**config.mk**
```make
export PLATFORM = asap7
export DESIGN_NAME = not16_serial_rx_flat
export DESIGN_NICKNAME = d
export VERILOG_FILES = /design/src/rtl/not16_serial_rx_if.sv /design/src/rtl/not16_serial_rx.sv /design/src/flat_wrapper.sv
export SDC_FILE = /design/constraint.sdc
export NUM_CORES = 1
export LEC_CHECK = 0
export ABC_AREA = 1
export BUFFER_PORTS_ARGS = -buffer_cell BUFx3_ASAP7_75t_R
export CORE_ASPECT_RATIO = 1.2
export CORE_MARGIN = 1.5
export CORE_UTILIZATION = 35
export CORNER = TC
export CTS_CLUSTER_DIAMETER = 50
export DETAILED_ROUTE_END_ITERATION = 7
export PLACE_DENSITY = 0.54
export SYNTH_ARGS = -nofsm -noshare
export SYNTH_HDL_FRONTEND = slang
export SYNTH_SLANG_ARGS = --single-unit
```
**constraint.sdc**
```tcl
# times in ps, capacitances in fF
create_clock -name clk -period 415 [get_ports clk]
set_input_delay 20.75 -clock clk [delete_from_list [all_inputs] [get_ports clk]]
set_output_delay 20.75 -clock clk [all_outputs]
set_load 2 [all_outputs]
```
**src/rtl/not16_serial_rx_if.sv**
```systemverilog
// not16_serial_rx_if: line, handshake and status signals of the 16-bit serial receiver.
//   master: receiver side (samples bit_en/line_in, drives out/out_valid/frame_err/overrun)
//   slave : line driver plus word consumer (drives bit_en/line_in/out_ready/clr_err)
interface not16_serial_rx_if;
    logic        bit_en;
    logic        line_in;
    logic [15:0] out;
    logic        out_valid;
    logic        out_ready;
    logic        frame_err;
    logic        overrun;
    logic        clr_err;
    modport master (
        input  bit_en, line_in, out_ready, clr_err,
        output out, out_valid, frame_err, overrun
    );
    modport slave (
        output bit_en, line_in, out_ready, clr_err,
        input  out, out_valid, frame_err, overrun
    );
endinterface

```
**src/rtl/not16_serial_rx.sv**
```systemverilog
// not16_serial_rx: receives start/16 data (LSB first)/stop frames and presents the word with a valid/ready handshake.
//   clk   : rising-edge clock
//   rst_n : asynchronous active-low reset
//   bus   : master modport of not16_serial_rx_if (bit_en, line_in, out, out_valid, out_ready,
//           frame_err, overrun, clr_err)
//   INVERT: 1 = line carries the complement of the data word, 0 = true data
module not16_serial_rx #(
    parameter bit INVERT = 1'b1
) (
    input  logic               clk,
    input  logic               rst_n,
    not16_serial_rx_if.master  bus
);
    typedef enum logic [1:0] {IDLE, DATA, STOP} state_t;
    state_t      state_q, state_d;
    logic [3:0]  cnt_q, cnt_d;
    logic [15:0] shift_q, shift_d;
    logic [15:0] out_q, out_d;
    logic        valid_q, valid_d;
    logic        ferr_q, ferr_d;
    logic        ovr_q, ovr_d;
    always_comb begin
        state_d = state_q;
        cnt_d   = cnt_q;
        shift_d = shift_q;
        out_d   = out_q;
        valid_d = valid_q && !bus.out_ready;
        ferr_d  = ferr_q && !bus.clr_err;
        ovr_d   = ovr_q && !bus.clr_err;
        if (bus.bit_en) begin
            case (state_q)
                IDLE: begin
                    state_d = bus.line_in ? IDLE : DATA;
                    cnt_d   = 4'd0;
                end
                DATA: begin
                    shift_d[cnt_q] = bus.line_in;
                    cnt_d          = cnt_q + 4'd1;
                    state_d        = (cnt_q == 4'd15) ? STOP : DATA;
                end
                STOP: begin
                    state_d = IDLE;
                    out_d   = INVERT ? ~shift_q : shift_q;
                    valid_d = 1'b1;
                    // Set beats a coinciding clr_err.
                    ferr_d  = ferr_d || !bus.line_in;
                    // Only an unconsumed word being replaced counts as overrun.
                    ovr_d   = ovr_d || (valid_q && !bus.out_ready);
                end
                default: state_d = IDLE;
            endcase
        end
    end
    always_ff @(posedge clk or negedge rst_n) begin
        if (!rst_n) begin
            state_q <= IDLE;
            cnt_q   <= 4'd0;
            shift_q <= 16'h0000;
            out_q   <= 16'h0000;
            valid_q <= 1'b0;
            ferr_q  <= 1'b0;
            ovr_q   <= 1'b0;
        end else begin
            state_q <= state_d;
            cnt_q   <= cnt_d;
            shift_q <= shift_d;
            out_q   <= out_d;
            valid_q <= valid_d;
            ferr_q  <= ferr_d;
            ovr_q   <= ovr_d;
        end
    end
    assign bus.out       = out_q;
    assign bus.out_valid = valid_q;
    assign bus.frame_err = ferr_q;
    assign bus.overrun   = ovr_q;
endmodule

```
**src/flat_wrapper.sv**
```systemverilog
// flat-port wrapper written by rule: the top's interface ports become plain ports
module not16_serial_rx_flat 
#(
    parameter bit INVERT = 1'b1
)
  (clk, rst_n, bus_bit_en, bus_line_in, bus_out_ready, bus_clr_err, bus_out, bus_out_valid, bus_frame_err, bus_overrun);
  not16_serial_rx_if bus_i ();
  input  logic clk;
  input  logic rst_n;
  input wire logic [$bits(bus_i.bit_en)-1:0] bus_bit_en;
  input wire logic [$bits(bus_i.line_in)-1:0] bus_line_in;
  input wire logic [$bits(bus_i.out_ready)-1:0] bus_out_ready;
  input wire logic [$bits(bus_i.clr_err)-1:0] bus_clr_err;
  output wire logic [$bits(bus_i.out)-1:0] bus_out;
  output wire logic [$bits(bus_i.out_valid)-1:0] bus_out_valid;
  output wire logic [$bits(bus_i.frame_err)-1:0] bus_frame_err;
  output wire logic [$bits(bus_i.overrun)-1:0] bus_overrun;
  assign bus_i.bit_en = bus_bit_en;
  assign bus_i.line_in = bus_line_in;
  assign bus_i.out_ready = bus_out_ready;
  assign bus_i.clr_err = bus_clr_err;
  assign bus_out = bus_i.out;
  assign bus_out_valid = bus_i.out_valid;
  assign bus_frame_err = bus_i.frame_err;
  assign bus_overrun = bus_i.overrun;
  not16_serial_rx #(.INVERT(INVERT)) u_core (.clk(clk), .rst_n(rst_n), .bus(bus_i));
endmodule
```
Word-level counts from Yosys, hierarchy flattened. Cells that the tools add are included.

Flip-flop bits (word level): 41. Bits of input ports: 6. Output and inout bits: 19. Word-level logic and storage cells: 41.

$add $sub $neg: 1. Order comparisons: 2. Equal/unequal tests: 3. Muxes and demuxes: 13. Bitwise gates (word level): 1. Reduce and logical (&&, ||, !) cells: 14.

Operator list (count): 16-bit bitwise mux (1); 16-bit NOT (1); 1-bit two-way mux (8); 4-bit case mux with 2 select lines (1); 2-bit AND reduction (3); 4-bit by 5-bit < comparator with 1-bit output (second input constant) (1); 4-bit by 1-bit adder with 4-bit output (second input constant) (1); 1-bit demux with 4-bit select (1); 4-bit == test (second input constant) (1); 4-bit by 1-bit >= comparator with 1-bit output (second input constant) (1); 1-bit logical AND (4); 2-bit case mux with 2 select lines (1); 1-bit zero test (3); 2-bit by 1-bit == test with 1-bit output (second input constant) (1); 2-bit == test (second input constant) (1); 2-bit zero test (1); 1-bit logical OR (2); 2-bit two-way mux (1); 2-bit nonzero test (1).

Depth between registers and ports, before layout. Gate-level depths: netlist of the first run.

Word-level depth: 5. Gate-level depth with buffers: 6. Gate-level depth less buffers: 6.

Worst setup path before layout of the first run. Ideal clock, no wire load.

Path type: reg-to-reg. Start: register u_core.state_q[1]. End: register u_core.shift_q[14]. Setup time: 21.2 ps. Arrival: 206.6 ps. Data required time: 393.8 ps. Path slack: 187.2 ps. Cell stages (with the launch flop): 7. Buffers on the path: 1. Clock period less this slack: 227.8 ps. Cell sequence: DFFASRHQNx1 > NAND2x2 > NOR2x2 > BUFx12f > NAND3x1 > NOR2x1 > NOR2x1.

Longest elaborated chain between the ends: 2.

RTL lines: start: declaration (line not16_serial_rx.sv:15) `state_t state_q, state_d;`; start signal: assignment (line not16_serial_rx.sv:64) `state_q <= state_d;`; 2-bit by 1-bit == test with 1-bit output (line not16_serial_rx.sv:31) `case (state_q)`; 2-bit AND reduction (no source line); end signal: assignment (line not16_serial_rx.sv:66) `shift_q <= shift_d;`; end: declaration (line not16_serial_rx.sv:17) `logic [15:0] shift_q, shift_d;`.

Every way passes these cells. A chain may end at the register's enable or synchronous reset.

Worst setup path after layout of the first run.
Start: register u_core.state_q[0]. End: register u_core.ovr_q, in the netlist u_core.bus.overrun.

Longest elaborated chain between the ends: 3.

RTL lines: 2-bit == test (line not16_serial_rx.sv:31); 1-bit two-way mux (line not16_serial_rx.sv:31); 1-bit two-way mux (line not16_serial_rx.sv:30) `if (bus.bit_en) begin`; named net u_core.ovr_d (line not16_serial_rx.sv:21) `logic ovr_q, ovr_d;`; end signal: assignment (line not16_serial_rx.sv:70) `ovr_q <= ovr_d;`; end: declaration (line not16_serial_rx.sv:21).

The timed path passes the listed nets, and every way through them passes these cells.

==> results of run 1 <==
per-stage QoR:
step	cells	hold WS (ps)	total power, uW	area (um^2)	worst slack (ps)
finish	380	3.057	338.3	38.94	107.3
global route	380	1.109	353.7	38.94	97.34
CTS	379	1.025	342.3	38.87	109.6
detailed placement	363	41.30	270.3	37.44	128.4
global placement	363	41.40	270.0	37.44	135.2
floorplan	271	-0.4127	251.0	34.22	187.2
state kept, by name, summed over array words and instances (netlist names):
signal,cells
u_core.cnt_q,4
u_core.bus.overrun,1
u_core.bus.frame_err,1
u_core.bus.out_valid,1
u_core.bus.out,16
u_core.shift_q,16
u_core.state_q,2
Yosys cell counts:
cell type,number,area share (%)
NAND2x2,1,0.45
NOR2x2,2,0.90
OR2x2,1,0.27
AO21x1,17,4.6
NOR3x1,1,0.49
DFFASRHQNx1,41,48
OAI21x1,7,2.5
OAI22x1,2,0.90
AND3x1,1,0.27
NAND3x1,16,7.9
AO22x1,3,1.2
BUFx2,2,0.45
BUFx3,1,0.27
AOI21x1,11,4.0
INVx1,52,7.0
BUFx6f,4,1.8
BUFx4,1,0.31
AND2x2,2,0.54
BUFx12f,1,0.81
NOR2x1,51,14
TIEHIx1,1,0.13
NAND2x1,10,2.7
OA21x2,3,0.94
critical path, stage by stage (launching register included):
cell,delay [ps]
DFFASRHQNx1,98
AND3x1,75
BUFx3,59
AO22x1,32
BUFx2,18
power groups by stage:
| stage | sequential, uW | combinational, uW | clock [uW] |
|---|---|---|---|
| 3_5_place_dp | 156 | 114 | 0 |
| 4_1_cts | 153 | 116 | 74.0 |
| 6_report | 152 | 114 | 71.9 |
| 2_1_floorplan | 152 | 98.9 | 0 |
| 3_3_place_gp | 156 | 114 | 0 |
| 5_1_grt | 154 | 122 | 77.5 |
worst max-delay path by stage:
stage               depth (start not counted)                    to  slack, ps         startpoint
finish                                      4    u_core.bus.overrun        107  u_core.state_q[0]
global route                                4    u_core.bus.overrun         97  u_core.state_q[0]
CTS                                         4    u_core.bus.overrun        110  u_core.state_q[0]
detailed placement                          3  u_core.bus.frame_err        128  u_core.state_q[0]
global placement                            3  u_core.bus.frame_err        135  u_core.state_q[0]
floorplan                                   6    u_core.shift_q[14]        187  u_core.state_q[1]
kinds of logic after synthesis:
family,count (synthesis)
and+or+nand+nor,85
buffers and inverters,61
AOI/OAI and AO/OA,43
DFF,41
other,1
final cells by class:
cell class / count / area [um^2]
multi-input combinational: 128 / 13.43
tap: 76 / 2.216
timing repair buffer: 34 / 2.843
tie: 41 / 1.793
clock buffer: 8 / 0.8456
inverter: 52 / 2.274
fill: 497 / 50.81
sequential: 41 / 15.54
routing by layer:
layer / up-vias / global-route usage [%] / routed length, um
M2: 1021 / 8.897 / 198
M4: 23 / 1.547 / 34
M1: 799 / - / -
M3: 66 / 8.905 / 263
M5: 0 / 1.804 / 21
M7: - / 0 / 0
M6: 0 / 0 / 0
layout by cell type, fill, tap and decap left out:
master and instances:
AND3x1 1, BUFx3 25, AO21x1 17, DFFASRHQNx1 41, OAI21x1 7, NOR3x1 1
NOR2x1 51, NOR2x2 2, BUFx10 2, NAND2x1 10, AO22x1 3, BUFx2 15
AND2x2 2, TIEHIx1 41, OR2x2 1, INVx1 52, AOI21x1 11, NAND3x1 16
OA21x2 3, OAI22x1 2, NAND2x2 1
==> results_dict.tcl, run 1 <==
set metrics [dict create \
    area_growth_pct 19.94 \
    synth_comb_area_leader "simple AND/OR/NAND/NOR gates" \
    grt.overflow.total 0 \
    synth_area_um2 32.47 \
    yosys_warnings 1 \
    firstDrtPassIters 2 \
    worst_slew_pin_slew_ps 179.6 \
    drv_slew 0 \
    hp-start "bus_line_in" \
    drc 0 \
    clock-sinks 41 \
    synth-simple-area-share_pct 27.26 \
    dpl.hpwl_um 370.5 \
    p_leak_uw 0.02408 \
    rsz0062_at_grt "false" \
    hold_class "in2reg" \
    hold_buffers 8 \
    dieWidth_um 11.79 \
    crit_arrival_ps 348 \
    fmax_mhz 3250 \
    h-tree-depth 2 \
    wire_per_inst_um 1.363 \
    synthAdderAreaFrac_pct 0 \
    cp-end-kind "register" \
    drt-total-wl_um 518 \
    p_sw_share_pct 38.35 \
    min_period_ps 307.7 \
    power_switching_uw 129.7 \
    ys_ff_latch 41 \
    cts_root_buf "BUFx2" \
    insertion_delay_ps 55 \
    synth.distinct_cells 23 \
    critical_path_class "reg2reg" \
    cts_tree "built" \
    max_cap_violations 0 \
    n_antenna_cell 0 \
    cts.reportedPaths.clkPinSlew_ps 38 \
    placementRows 38 \
    holdPathStages 3 \
    comb_power_share_pct 33.8 \
    coreArea_um2 89.75 \
    r2r-start "u_core.state_q[0]" \
    r2r_cells 4 \
    post-cts-setup-buffer-count 0 \
    drt_iter0_markers 64 \
    die_height_um 13.55 \
    avgSynthCellArea_um2 0.1406 \
    antenna_left 0 \
    grt_max_degree 42 \
    routabilityCongestion 0.4862 \
    pwr-share-clk_pct 21.2 \
    fin_util_pct 43.39 \
    initial_core_util_pct 36.18 \
    p_seq_share_pct 45.0 \
    slew_headroom_pct 43.88 \
    cts_resized 0 \
    status "finished, final reports clean" \
    yosysSeqAreaShare_pct 47.87 \
    grt_pass1_vias 1894 \
    synth-compound-area-share_pct 14.10 \
    vias 1909 \
    whs_endpoint "u_core.shift_q[14]" \
    finalSetupViolations 0 \
    clockBufferDepth 2 \
    finClkSkew_ps 5.436 \
    grt_pass1_wl_um 876 \
    port_buffers 24 \
    grt_util_all_layers_pct 4.332 \
    critPathLaunchType "register" \
    setup_tns_ps 0 \
    io_pins 25 \
    hold_violations 0 \
    syn_inst 231 \
    synth_xor_xnor_area_share_pct 0 \
    path_max_fanout 25 \
    rrSetupSlack_ps 107 \
    fin_nets 309 \
    r2r_end "u_core.bus.overrun" \
    drive_above_1_share_pct 16.78 \
    period_share_pct 74.13 \
    p_per_area_nw_per_um2 8686 \
    viasPerCell 5.024 \
    cts_buffers 5 \
    internal_power_uw 208.5 \
    required_ps 455 \
    dieArea_um2 159.8 \
    max-vdd-ir-drop_mv 2.171 \
]
Power figures use the tool's default switching activity.
==> run 2, diff against run 1 <==
==> constraint.sdc (replaced) <==
# times in ps, capacitances in fF
create_clock -name clk -period 285 [get_ports clk]
set_input_delay 14.25 -clock clk [delete_from_list [all_inputs] [get_ports clk]]
set_output_delay 14.25 -clock clk [all_outputs]
set_load 2 [all_outputs]
==> run 2 against run 1 <==
  * Clock skew decreased by 0.055 ps
  * Routed wire length decreased by 0.58%
  * Critical path depth grew 2
  * Core utilization is 0.54 points higher
  * Register-to-register slack worse by 70 ps
  * Design area grew 1.2%
  * First-iteration DRC count is 34% lower
  * Power up 43%
  * Critical path type unchanged
  * Largest power group unchanged
==> results_dict.tcl, run 2 (same netlist as run 1, synthesis figures left out) <==
set metrics [dict create \
    cts_resized 0 \
    drt_iter0_markers 42 \
    port_buffers 24 \
    grt_util_all_layers_pct 4.352 \
    layout_commonest_cell "INVx1" \
    cp-end-kind "register" \
    drt-total-wl_um 515 \
    setup_tns_ps 0 \
    grt_pass1_vias 1894 \
    dieArea_um2 159.8 \
    fin_nets 316 \
    n_antenna_cell 0 \
    max_cap_violations 0 \
    startpoint "u_core.state_q[1]" \
    slew_headroom_pct 42.34 \
    use_m2_pct 8.990 \
    h-tree-depth 2 \
    rrSetupSlack_ps 37 \
    critPathLaunchType "register" \
    cts_tree "built" \
    most-common-layout-cells "52 x INVx1, 51 x NOR2x1, 41 x DFFASRHQNx1, 41 x TIEHIx1, 28 x BUFx3" \
    crit_arrival_ps 286 \
    critical_path_class "reg2reg" \
    p_leak_uw 0.02476 \
    vias 1972 \
    grt.busiest_layer "M3" \
    hold_class "in2reg" \
    status "finished, final reports clean" \
    hold_violations 0 \
    period_share_pct 86.97 \
    holdPathStages 5 \
    dpl.hpwl_um 369 \
    clockBufferDepth 2 \
    r2r-start "u_core.state_q[1]" \
    m4_usage_pct 1.597 \
    initial_core_util_pct 36.18 \
    r2r_end "u_core.shift_q[13]" \
    drv_slew 0 \
    io_pins 25 \
    placementRows 38 \
    area_growth_pct 21.42 \
    drc 0 \
    die_height_um 13.55 \
    r2r_cells 6 \
    finalSetupViolations 0 \
    rsz0062_at_grt "false" \
    viasPerCell 5.096 \
    cts_buffers 5 \
    grt.overflow.total 0 \
    max-vdd-ir-drop_mv 2.931 \
    grt_use_m3_pct 9.058 \
    p_per_area_nw_per_um2 12260 \
    finClkSkew_ps 5.380 \
    firstDrtPassIters 3 \
    grt_max_degree 42 \
    drive_above_1_share_pct 18.65 \
    clock-sinks 41 \
    grt_pass1_wl_um 897 \
    wire_per_inst_um 1.331 \
    cts.reportedPaths.clkPinSlew_ps 37 \
    coreArea_um2 89.75 \
    routabilityCongestion 0.4990 \
    crit_end "u_core.shift_q[13]" \
    antenna_left 0 \
    path_max_fanout 11 \
    dieWidth_um 11.79 \
    insertion_delay_ps 55 \
    cts_root_buf "BUFx2" \
    fmax_mhz 4034 \
    min_period_ps 247.9 \
    worst_slew_pin_slew_ps 184.5 \
    required_ps 323 \
    fin_total_pwr_uw 483.3 \
]
==> run 2: cell count changes in the layout (fill, tap and decap cells not counted), sizes merged <==
cell,change
INV,+2
BUF,+5
==> run 2: worst min-delay path by stage <==
stage	from	to
2_1_floorplan	rst_n	u_core.bus.frame_err
6_report	bus_clr_err	u_core.bus.frame_err
3_5_place_dp	bus_bit_en	u_core.state_q[0]
3_3_place_gp	bus_bit_en	u_core.state_q[0]
5_1_grt	bus_clr_err	u_core.bus.frame_err
4_1_cts	bus_clr_err	u_core.bus.frame_err
==> run 2: where the power goes <==
part,internal [uW],switching [uW]
Sequential,191,27.0
Clock,32.8,58.7
Combinational,65.0,108
==> run 2: layout make-up <==
| cell class | instances | area [um^2] |
|---|---|---|
| clock buffer | 6 | 0.5395 |
| clock inverter | 2 | 0.1604 |
| fill | 516 | 50.33 |
| inverter | 52 | 2.274 |
| multi-input combinational | 128 | 13.43 |
| sequential | 41 | 15.54 |
| tap | 76 | 2.216 |
| tie | 41 | 1.793 |
| timing repair buffer | 41 | 3.470 |
==> run 2: what timing repair did <==
item | 4_1_cts | 5_1_grt
hold buffers | 12 | 0
endpoints found under the hold margin | 61 | 0
setup buffers | 0 | 0
==> run 2: metal layers <==
metal  up-vias  wire [um]
M5           0         18
M6           0          0
M2        1080        203
M1         813          -
M7           -          0
M4          23         29
M3          56        263
==> run 2: per-stage QoR <==
stage               util (%)  setup slack (ps)  hold slack [ps]  cell area [um^2]  std cells
floorplan                  -             57.22           -6.913             34.22        271
global placement       42.17             44.74            34.26             37.85        367
detailed placement     42.17             41.11            34.80             37.85        367
CTS                    43.92             35.72            6.943             39.42        387
global route           43.92             25.17            9.296             39.42        387
finish                 43.92             37.13            11.88             39.42        387
==> run 2: critical path, cell delays in order, from the launching register on <==
cell         delay (ps)
DFFASRHQNx1          76
NAND2x2              30
NOR2x2               38
BUFx3                40
NAND3x1              16
NOR2x1               17
NOR2x1               13
